<file path="config.mk">
export PLATFORM = ihp-sg13g2
export DESIGN_NAME = fetch_sequencer
export DESIGN_NICKNAME = d
export VERILOG_FILES = /design/src/rtl/fetch_sequencer.sv
export SDC_FILE = /design/constraint.sdc
export NUM_CORES = 1
export LEC_CHECK = 0
export CAP_MARGIN = 0
export CORE_MARGIN = 24
export CORE_UTILIZATION = 61
export DETAILED_ROUTE_END_ITERATION = 7
export DONT_BUFFER_PORTS = 1
export GPL_ROUTABILITY_DRIVEN = 0
export PLACE_DENSITY_LB_ADDON = 0.12
export SLEW_MARGIN = 20
export SYNTH_ARGS = -nofsm -noshare
export SYNTH_HDL_FRONTEND = slang
export SYNTH_SLANG_ARGS = --single-unit
</file>
<file path="constraint.sdc">
create_clock -name clk -period 1.2 [get_ports clk]
set_input_delay 0.24 -clock clk [delete_from_list [all_inputs] [get_ports clk]]
set_output_delay 0.24 -clock clk [all_outputs]
set_load 0.02 [all_outputs]
</file>
<file path="src/rtl/fetch_sequencer.sv">
// fetch_sequencer: RV32 front-end fetch control.
//   Decides each cycle whether the external PC steps (+4), holds or is
//   redirected. Keeps one instruction-memory read outstanding at a time.
//   Returned words are queued in a BUF_DEPTH-entry FIFO, each tagged with its
//   PC, for decode. A redirect flushes the FIFO and any in-flight fetch.
// Ports:
//   clk, reset_n             clock, synchronous active-low reset
//   pc_address               current PC value (PC register lives outside)
//   pc_load, pc_new_address  PC load control; when pc_load=0 the PC steps by 4
//   imem_req_*               request channel (valid/ready, address)
//   imem_rsp_*               response channel (1-cycle pulse, always accepted)
//   redirect_valid/addr      redirect from execute; highest priority
//   inst_valid/ready/data/pc FIFO head toward decode
//   fetch_misaligned         only with FETCH_MISALIGN_CHECK_EN defined
// Build option FETCH_MISALIGN_CHECK_EN: when defined, a misaligned redirect
// target is loaded as-is and stalls fetching until an aligned redirect. When
// undefined, the redirect target has bits [1:0] forced to zero.
module fetch_sequencer #(
  parameter int unsigned     XLEN       = 32,
  parameter logic [XLEN-1:0] CODE_START = 32'h0000_8000,
  parameter int unsigned     BUF_DEPTH  = 2
) (
  input  logic            clk,
  input  logic            reset_n,
  input  logic [XLEN-1:0] pc_address,
  output logic            pc_load,
  output logic [XLEN-1:0] pc_new_address,
  output logic            imem_req_valid,
  input  logic            imem_req_ready,
  output logic [XLEN-1:0] imem_req_addr,
  input  logic            imem_rsp_valid,
  input  logic [31:0]     imem_rsp_data,
  input  logic            redirect_valid,
  input  logic [XLEN-1:0] redirect_addr,
  output logic            inst_valid,
  input  logic            inst_ready,
  output logic [31:0]     inst_data,
`ifdef FETCH_MISALIGN_CHECK_EN
  output logic            fetch_misaligned,
`endif
  output logic [XLEN-1:0] inst_pc
);

  localparam logic [1:0] ISSUE = 2'd0;
  localparam logic [1:0] WAIT  = 2'd1;
  localparam logic [1:0] DRAIN = 2'd2;

  localparam int unsigned PW      = $clog2(BUF_DEPTH);
  localparam logic [PW:0] DEPTH_C = BUF_DEPTH[PW:0];

  logic [1:0]      state_q, state_d;
  logic [PW:0]     count_q, count_d;
  logic [PW-1:0]   rd_q, rd_d, wr_q, wr_d;
  logic [XLEN-1:0] req_pc_q, req_pc_d;
  logic [XLEN-1:0] buf_pc_q   [BUF_DEPTH];
  logic [31:0]     buf_data_q [BUF_DEPTH];

  logic            push, pop;
  logic [XLEN-1:0] redir_target;
  logic            mis_q, mis_d;

`ifdef FETCH_MISALIGN_CHECK_EN
  assign redir_target = redirect_addr;
  assign mis_d        = redirect_valid ? (redirect_addr[1:0] != 2'b00) : mis_q;
  assign fetch_misaligned = reset_n & mis_q;
`else
  assign redir_target = redirect_addr & ~XLEN'(3);
  assign mis_d        = 1'b0;
`endif

  assign inst_valid = reset_n & (count_q != '0);
  assign inst_data  = reset_n ? buf_data_q[rd_q] : '0;
  assign inst_pc    = reset_n ? buf_pc_q[rd_q]   : '0;
  assign pop        = inst_valid & inst_ready;

  always_comb begin
    state_d        = state_q;
    req_pc_d       = req_pc_q;
    pc_load        = 1'b1;
    pc_new_address = pc_address;
    imem_req_valid = 1'b0;
    imem_req_addr  = pc_address;
    push           = 1'b0;

    case (state_q)
      ISSUE: begin
        imem_req_valid = (count_q < DEPTH_C) & ~redirect_valid & ~mis_q;
        if (imem_req_valid && imem_req_ready) begin
          pc_load  = 1'b0;
          req_pc_d = pc_address;
          state_d  = WAIT;
        end
      end
      WAIT: begin
        if (imem_rsp_valid) begin
          push    = 1'b1;
          state_d = ISSUE;
        end
      end
      DRAIN: begin
        if (imem_rsp_valid) state_d = ISSUE;
      end
      default: state_d = ISSUE;
    endcase

    // A redirect wins over everything; a response arriving with it is dropped,
    // and an in-flight read with no response yet must be drained first.
    if (redirect_valid) begin
      pc_load        = 1'b1;
      pc_new_address = redir_target;
      push           = 1'b0;
      state_d        = (state_q != ISSUE && !imem_rsp_valid) ? DRAIN : ISSUE;
    end

    if (!reset_n) begin
      pc_load        = 1'b0;
      pc_new_address = '0;
      imem_req_valid = 1'b0;
      imem_req_addr  = '0;
      push           = 1'b0;
    end
  end

  always_comb begin
    rd_d    = rd_q;
    wr_d    = wr_q;
    count_d = count_q;
    if (redirect_valid) begin
      rd_d    = '0;
      wr_d    = '0;
      count_d = '0;
    end else begin
      if (push) wr_d = wr_q + PW'(1);
      if (pop)  rd_d = rd_q + PW'(1);
      case ({push, pop})
        2'b10:   count_d = count_q + (PW+1)'(1);
        2'b01:   count_d = count_q - (PW+1)'(1);
        default: count_d = count_q;
      endcase
    end
  end

  always_ff @(posedge clk) begin
    if (!reset_n) begin
      state_q  <= ISSUE;
      count_q  <= '0;
      rd_q     <= '0;
      wr_q     <= '0;
      req_pc_q <= CODE_START;
      mis_q    <= 1'b0;
    end else begin
      state_q  <= state_d;
      count_q  <= count_d;
      rd_q     <= rd_d;
      wr_q     <= wr_d;
      req_pc_q <= req_pc_d;
      mis_q    <= mis_d;
    end
  end

  always_ff @(posedge clk) begin
    if (push) begin
      buf_pc_q[wr_q]   <= req_pc_q;
      buf_data_q[wr_q] <= imem_rsp_data;
    end
  end

endmodule
</file>
# [Yosys cells after proc, flatten, opt, wreduce, memory -nomap -nowiden]
# Memory sizes are Yosys's and may differ from the RTL's. A register that Yosys moved wholly into a read port is not among the register bits.
# Index checks and enable logic that the tools add are counted.
[totals] register_bits=38 memories=2 latch_bits=0 ramBits=128 inputBits=102 elab_cells=61 romBits=0
[classes] bitwise_logic=5 reduce_logical=11 n_eq_ne=6 add_sub_neg=4 multipliers=0 n_shift=0 magnitude_cmp=1 n_mux=27 div_mod_pow=0
[memory_table] name="buf_data_q" depth=2 word_bits=32 read_ports=1 rd_ports_with_merged_regs=1 write_ports=1 line="56" text="logic [31:0] buf_data_q [BUF_DEPTH];"
[memory_table] name="buf_pc_q" depth=2 word_bits=32 read_ports=1 rd_ports_with_merged_regs=1 write_ports=1 line="55" text="logic [XLEN-1:0] buf_pc_q [BUF_DEPTH];"
[op_table] operator="32-bit 2-to-1 mux" n=5
[op_table] operator="1-bit 2-to-1 mux" n=16
[op_table] operator="2-bit 2-to-1 mux" n=4
[op_table] operator="2-bit case mux with 2 select lines" n=2
[op_table] operator="2-bit nonzero test" n=3
[op_table] operator="2-bit by 1-bit equality test with 1-bit output, second input constant" n=2
[op_table] operator="2-bit equality test, second input constant" n=2
[op_table] operator="2-bit AND reduction" n=2
[op_table] operator="2-bit OR reduction" n=2
[op_table] operator="1-bit AND" n=3
[op_table] operator="3-bit by 1-bit inequality test with 1-bit output, second input constant" n=1
[op_table] operator="3-bit inequality test, second input constant" n=1
[op_table] operator="1-bit adder, second input constant" n=2
[op_table] operator="2-bit by 1-bit adder with 2-bit output, second input constant" n=1
[op_table] operator="1-bit logical AND" n=2
[op_table] operator="2-bit zero test" n=1
[op_table] operator="2-bit < comparator, second input constant" n=1
[op_table] operator="1-bit NOT" n=2
[op_table] operator="2-bit by 1-bit subtractor with 2-bit output, second input constant" n=1
[op_table] operator="1-bit zero test" n=1

# [Depth between registers and ports, before layout]
# Gate-level depths: netlist of the first run.
[logic_depth] ltp_word=7 ltp_mapped=7

# [Least setup slack after synthesis of the first run]
# Ideal clock, no wire load.
[synth_timing] path_type="input port to flip-flop" startpoint="input port redirect_valid" endpoint="memory buf_pc_q[0][0]" path_slack_ps=127 n_path_buf=4 stages=7 arrival_ps=952 t_required_ps=1078 path_cell_list="buf_8 > nand2b_1 > buf_4 > nor3_2 > buf_8 > buf_16 > mux2_1"
[synth_via] elab_chain_cells=4
[synth_rtl] item="start: declaration" line="33" text="input logic redirect_valid,"
[synth_rtl] item="1-bit 2-to-1 mux" line="108" text="if (redirect_valid) begin"
[synth_rtl] item="1-bit 2-to-1 mux" line="115" text="if (!reset_n) begin"
[synth_rtl] item="1-bit 2-to-1 mux" line="162" text="if (push) begin"
[synth_rtl] item="1-bit 2-to-1 mux (not written as such)" line="163" text="buf_pc_q[wr_q] <= req_pc_q;"
[synth_rtl] item="end: declaration" line="55"
# No other way between the ends.

# [Worst setup path after layout of the first run]
[layout_timing] startpoint="register state_q[0]" endpoint="output port pc_load"
[layout_via] elab_chain_cells=4
[layout_rtl] item="start: declaration" line="51" text="logic [1:0] state_q, state_d;"
[layout_rtl] item="start signal: assignment" line="152" text="state_q <= state_d;"
[layout_rtl] item="2-bit zero test" line="85" text="case (state_q)"
[layout_rtl] item="1-bit 2-to-1 mux" line="85"
[layout_rtl] item="1-bit 2-to-1 mux" line="108"
[layout_rtl] item="1-bit 2-to-1 mux" line="115"
[layout_rtl] item="end: declaration" line="26" text="output logic pc_load,"
# No other way between the ends.

==> results of run 1 <==
per-stage QoR:
step / hold slack, ns / area [µm²]
after floorplan: 0.269 / 16800
after global placement: 0.284 / 16500
after detailed placement: 0.292 / 16500
after CTS: 0.000743 / 18900
after global routing: 0.0116 / 19600
final: -0.0168 / 19600
sequential cells by signal, summed over array words and instances (netlist names), named ones only:
name / cells
buf_data_q: 64
buf_pc_q: 64
req_pc_q: 32
count_q: 2
state_q: 2
rd_q: 1
wr_q: 1
worst min path at each step:
stage                     startpoint          endpoint  slack, ns
finish                       reset_n        state_q[1]      -0.02
global route                 reset_n        state_q[1]       0.01
CTS                 imem_rsp_data[5]  buf_data_q[0][5]     0.0007
detailed placement        state_q[1]        state_q[0]       0.29
global placement          state_q[1]        state_q[0]       0.28
floorplan                 state_q[1]        state_q[0]       0.27
layer usage:
metal / GRT usage [%] / routed length (µm)
Metal2: 24.0 / 17400
Metal3: 14.6 / 13400
Metal4: 0.0824 / 332
Metal5: 0 / 7
worst reg2reg max path: cells and delay by family (launching register included):
kind / cells / stage delay, ns
buffers and inverters: 4 / 0.44
and+or+nand+nor: 2 / 0.27
DFF: 1 / 0.19
muxes: 1 / 0.17
area by class of cell:
class / instances / area (µm²) / share of cell area [%]
multi-input combinational: 448 / 6560 / 33.5
inverter: 5 / 29.0 / 0.148
sequential: 167 / 8190 / 41.8
timing repair buffer: 105 / 2040 / 10.4
clock buffer: 49 / 1500 / 7.69
tie: 167 / 1210 / 6.19
clock inverter: 7 / 38.1 / 0.195
kinds of logic after synthesis:
logic type | share of synthesized area, %
AOI/OAI and AO/OA | 0.478
xor gates and xnor gates | 0.0932
buffers and inverters | 6.13
DFF | 52.6
muxes | 29.8
other | 0.0466
and+or+nand+nor | 10.9
power by group through the flow:
stage | combinational [mW] | sequential (mW) | clock, mW
floorplan | 0.720 | 8.00 | 0
global placement | 0.764 | 8.02 | 0
global route | 0.991 | 7.99 | 6.12
CTS | 0.889 | 7.98 | 5.85
detailed placement | 0.776 | 8.04 | 0
finish | 0.920 | 7.98 | 5.80
cell usage after synthesis (3+ instances only):
library cell and instances:
a21oi_1 4, and2_1 161, buf_1 18, buf_16 12, buf_2 12, buf_4 5, buf_8 3, dfrbpq_1 167
inv_1 5, mux2_1 256, nand2b_1 3, nor2_1 4, nor2b_1 4, o21ai_1 3
timing repair:
item                                    in CTS  in global routing
setup buffers                                6                 18
hold buffers                                33                  5
hold endpoints to repair                    60                  5
resized for setup                           87                 45
pin swaps                                    0                  4
endpoints found under the setup margin     107                149
==> run_results.csv, run 1 <==
group,metric,value,unit
worst_setup_path,worstReg2RegStart,"state_q[0]",
sta,fin_crit_sh,110,%
grt,grt_max_degree,165,
worst_setup_path,critPathSlowestCell,"dfrbpq_2",
min_path,min_path_type,"input pin to flip-flop",
placed_design,dp.cells,830,
floorplan,io_pins,233,
detailed_routing,drt-total-wl,31200,µm
yosys,yosysWarnings,1,
clock_network,cts_buffer_depth,3,
sta,relSlewSlack,92.0,%
detailed_routing,drc_errors,0,
pwr,irDropWorstVdd,7.12,mV
worst_setup_path,path_buf_inv,2,
worst_setup_path,cp.arrival,1.08,ns
detailed_routing,vias,5394,
worst_setup_path,timing.rr.end,"buf_data_q[0][15]",
yosys,synth_cells,671,
cells_and_area,num_antenna_cells,0,
yosys,syn_area,15600,µm²
worst_setup_path,start_kind,"flip-flop",
sta,fin_worst_skew,0.00627,ns
cells_and_area,drive_gt1_share,18.0,%
pwr,powerDensity,751,nW/µm²
sta,rsz0062_at_grt,"true",
worst_setup_path,critPathLaunch,"state_q[0]",
sta,fin_setup_tns,-6.19,ns
yosys,synth-main-ff-cell,"dfrbpq_1",
floorplan,taps,0,
worst_setup_path,critPathKind,"flip-flop to output port",
worst_setup_path,end_kind,"output port",
cells_and_area,stdcell_count,948,
pwr,p_seq_share,54.3,%
yosys,synth_top_area_cell,"dfrbpq_1",
floorplan,die_w,208,µm
pwr,switchingPower,2.37,mW
clock_network,htreeDepth,5,
job,cap_violations,0,
clock_network,cts_buffers,49,
clock_network,root_buffer,"buf_8",
worst_setup_path,critPathMostFrequentCell,"buf_8",
outcome,status,"finished with violations",
placed_design,dp_slack,-0.0348,ns
pwr,p_int,12.3,mW
yosys,yosysSeqAreaShare,52.6,%
pwr,p_sw_share,16.1,%
detailed_routing,ant_nets,0,
yosys,netlist-cell-type-count,25,
worst_setup_path,ff2ff_setup_slack,0.01,ns
pwr,p_comb_share,6.3,%
cells_and_area,layout_common_cells,"256 x mux2_1, 167 x tiehi, 164 x dfrbpq_1, 96 x and2_1, 65 x and2_2",
grt,grt_pass1_wl,45100,µm
pwr,clkPwrFrac,39.5,%
worst_setup_path,path_cells,"buf_8 -> nor2_2 -> nand3b_1 -> buf_8 -> and2_2",
sta,fanout_violations,1,
yosys,synthTopCellsByArea,"dfrbpq_1 53%, mux2_1 30%, and2_1 9.4%",
cells_and_area,fillCellCount,849,
cells_and_area,final_util,79.2,%
placed_design,io_buffers,0,
worst_setup_path,cp_top_family,"simple AND/OR/NAND/NOR gates",
worst_setup_path,rr_worst_depth,7,
sta,finalMaxSlewViolations,0,
sta,worst_pin_slew,0.200,ns
outcome,violations,"negative hold slack, max-fanout violations, negative setup slack",
worst_setup_path,path_depth,5,
cells_and_area,nNetsFinal,1045,
sta,fmax,760,MHz
floorplan,die_area,43200,µm²
detailed_routing,via_per_inst,5.69,
sta,finalSetupViolations,66,
clock_network,clkSinkCount,167,
worst_setup_path,crit_end,"pc_load",
yosys,synth.avg_cell_area,23.2,µm²
cells_and_area,area_growth,25.7,%
yosys,synth-seq-cells,167,
grt,overflow,0,
detailed_routing,wl_per_cell,32.9,µm
placed_design,dpl.hpwl,22100,µm
pwr,total_power,14.7,mW
floorplan,start_util,63.0,%
detailed_routing,drt_iter0_drc,261,
cells_and_area,final_common_cell,"mux2_1",
sta,hold_viol_final,1,
pwr,p_leak,515,nW
clock_network,path_clk_slew,0.03,ns
clock_network,clock_latency,0.37,ns
sta,setup_ws,-0.117,ns
grt,antenna_found_initial,0,
grt,grt_usage,9.42,%
sta,min_period,1.32,ns
grt,grt_pass1_vias,5871,
min_path,hold_depth,1,
clock_network,cts_tree,"done",
floorplan,die_h,208,µm
detailed_routing,drt_pre_antenna_iters,4,
floorplan,row_count,41,
yosys,synth.top_cell.area_share,52.6,%
worst_setup_path,critPathRequiredTime,0.96,ns
worst_setup_path,critPathMaxStageDelay,0.19,ns
worst_setup_path,worstPathMaxFanout,2,
sta,holdWs,-0.0168,ns
floorplan,core,24700,µm²
(Power assumes the default switching activity.)
==> inputs of run 2 (changes only) <==
- ABC_AREA: default -> 1
- REMOVE_ABC_BUFFERS: default -> 1
==> run 2 against run 1 <==
  * The run ends with max-fanout violations, negative setup slack unresolved
  * Flip-flop and latch count stayed put
  * Critical path depth is 1 higher
  * Sequential power is 2% higher
  * Clock power is 2% higher
  * Count of clock-buffer cells in the layout stayed put
  * Die area is 2.2% lower
  * First-iteration DRC count is 130% higher
  * Worst setup slack worse by 0.097 ns
  * Final cell count is 38% higher
  * Sequential share of layout area is 1.7 points lower
==> run_results.csv, run 2 <==
group,metric,value,unit
yosys,netlist-cell-type-count,24,
worst_setup_path,end_kind,"output port",
detailed_routing,drt_pre_antenna_iters,5,
worst_setup_path,critPathKind,"flip-flop to output port",
clock_network,cts_buffer_depth,3,
outcome,status,"finished with violations",
worst_setup_path,start_kind,"flip-flop",
pwr,irDropWorstVdd,15.4,mV
min_path,min_from,"reset_n",
clock_network,clkSinkCount,167,
clock_network,cts_buffers,49,
sta,fmax,708,MHz
clock_network,htreeDepth,5,
min_path,min_to,"req_pc_q[15]",
grt,overflow,0,
detailed_routing,ant_nets,0,
worst_setup_path,timing.rr.end,"buf_data_q[1][19]",
cells_and_area,num_antenna_cells,0,
pwr,powerDensity,757,nW/µm²
grt,grt_usage,11.3,%
floorplan,core,24400,µm²
grt,grt_pass1_wl,54300,µm
cells_and_area,design_area,20400,µm²
grt,grt_max_degree,131,
pwr,total_power,15.5,mW
yosys,synth.avg_cell_area,16.4,µm²
clock_network,root_buffer,"buf_8",
yosys,synth_cells,924,
outcome,violations,"max-fanout violations, negative setup slack",
floorplan,die_h,205,µm
yosys,synth_top_area_cell,"dfrbpq_1",
placed_design,io_buffers,0,
min_path,min_path_type,"input pin to flip-flop",
cells_and_area,nNetsFinal,1405,
detailed_routing,wl_metal3,15900,µm
sta,setup_ws,-0.213,ns
floorplan,row_count,41,
worst_setup_path,cp.arrival,1.17,ns
yosys,yosys-top-cells-count,"190 x o21ai_1, 167 x dfrbpq_1, 162 x inv_1, 142 x nand2_1, 100 x a21oi_1",
worst_setup_path,critPathRequiredTime,0.96,ns
yosys,yosysWarnings,1,
worst_setup_path,ff2ff_setup_slack,0.03,ns
worst_setup_path,rr_worst_depth,8,
cells_and_area,final_common_cell,"o21ai_1",
floorplan,taps,0,
placed_design,dpl.hpwl,22800,µm
detailed_routing,via_per_inst,5.83,
yosys,post-synth-top-count-cell,"o21ai_1",
sta,fanout_violations,1,
placed_design,placed_cell_area,16800,µm²
cells_and_area,regArea,8190,µm²
sta,finalSetupViolations,64,
worst_setup_path,worstPathMaxFanout,8,
floorplan,die_area,42200,µm²
sta,relSlewSlack,90.2,%
yosys,yosysSeqAreaShare,54.1,%
worst_setup_path,worstReg2RegStart,"state_q[1]",
floorplan,io_pins,233,
cells_and_area,multi_input_area,5010,µm²
cells_and_area,final_util,83.7,%
min_path,hold_depth,1,
sta,fin_worst_skew,0.0111,ns
placed_design,dp.cells,1178,
cells_and_area,stdcell_count,1308,
grt,grt_pass1_vias,7500,
sta,fin_setup_tns,-9.73,ns
cells_and_area,reg_top3,"buf_data_q (64), buf_pc_q (64), req_pc_q (32)",
yosys,syn_area,15100,µm²
sta,hold_viol_final,0,
detailed_routing,wl_per_cell,29.8,µm
detailed_routing,drt_iter0_drc,609,
sta,rsz0062_at_grt,"true",
sta,min_period,1.41,ns
grt,antenna_found_initial,0,
yosys,synth-seq-cells,167,
detailed_routing,dr_wl_metal4,1760,µm
floorplan,die_w,205,µm
clock_network,path_clk_slew,0.03,ns
yosys,synth.top_cell.area_share,54.1,%
pwr,p_leak,461,nW
floorplan,start_util,62.0,%
detailed_routing,metal2_length,21300,µm
cells_and_area,layout_common_cells,"190 x o21ai_1, 168 x inv_1, 167 x tiehi, 163 x dfrbpq_1, 141 x nand2_1",
detailed_routing,drc_errors,0,
sta,fin_crit_sh,118,%
clock_network,cts_tree,"done",
detailed_routing,drt-total-wl,39000,µm
yosys,synth-main-ff-cell,"dfrbpq_1",
sta,worst_pin_slew,0.247,ns
cells_and_area,fillCellCount,792,
clock_network,clock_latency,0.37,ns
sta,finalMaxSlewViolations,0,
cells_and_area,area_growth,35.0,%
job,cap_violations,0,
cells_and_area,drive_gt1_share,17.4,%
detailed_routing,vias,7628,
yosys,synthTopCellsByArea,"dfrbpq_1 54%, o21ai_1 11%, nand2_1 6.8%",
## run 2: routing by layer
metal | part of all wire, % | global-route usage [%]
Metal5 | 0.026 | 0
Metal4 | 4.5 | 0.0735
Metal3 | 41 | 16.7
Metal2 | 55 | 29.7
## run 2: repair_timing
| action | CTS | global route |
|---|---|---|
| setup buffers | 16 | 5 |
| gates resized for setup | 81 | 48 |
| hold buffers | 56 | 0 |
| endpoints found under the setup margin | 67 | 143 |
| hold endpoints to repair | 85 | 0 |
| cloned | 0 | 0 |
| pin swaps | 33 | 15 |
## run 2: area by class of cell
class | instances | share of cell area, %
Clock buffer | 49 | 7.36
Clock inverter | 7 | 0.187
Inverter | 164 | 4.43
Multi-Input combinational cell | 523 | 24.5
Sequential cell | 167 | 40.1
Tie cell | 167 | 5.93
Timing Repair Buffer | 231 | 17.5
## run 2: worst max-delay path by stage
stage	start	end	depth (start not counted)
2_1_floorplan	reset_n	buf_data_q[1][0]	6
3_3_place_gp	reset_n	buf_pc_q[1][17]	8
3_5_place_dp	flip-flop	inst_pc[6]	6
4_1_cts	flip-flop	inst_pc[7]	5
5_1_grt	flip-flop	inst_data[23]	6
6_report	flip-flop	inst_data[23]	6
## run 2: critical path, cell delays in order (launching register included)
cell and delay, ns:
dfrbpq_2 0.24, buf_8 0.12, buf_16 0.07, buf_16 0.07, o21ai_1 0.07, a21oi_1 0.10, buf_2 0.13
## run 2: cell families after synthesis
family                 synth area share [%]
AO/OA/AOI/OAI                          19.6
buffers and inverters                  13.7
AND/OR/NAND/NOR                        8.46
flip-flops                             54.1
multiplexers                           3.96
XOR/XNOR                             0.0960
other                                0.0480
## run 2: stage by stage
stage,setup WS [ns],hold WS [ns]
2_1_floorplan,-0.893,0.268
3_3_place_gp,0.0175,0.272
3_5_place_dp,-0.0432,0.275
4_1_cts,-0.251,0.00106
5_1_grt,-0.303,-0.000710
6_report,-0.213,0.00481
## run 2: where the power goes
part / internal, mW / switching [mW]
Clock: 3.97 / 1.92
Sequential: 7.92 / 0.201
Combinational: 0.643 / 0.804
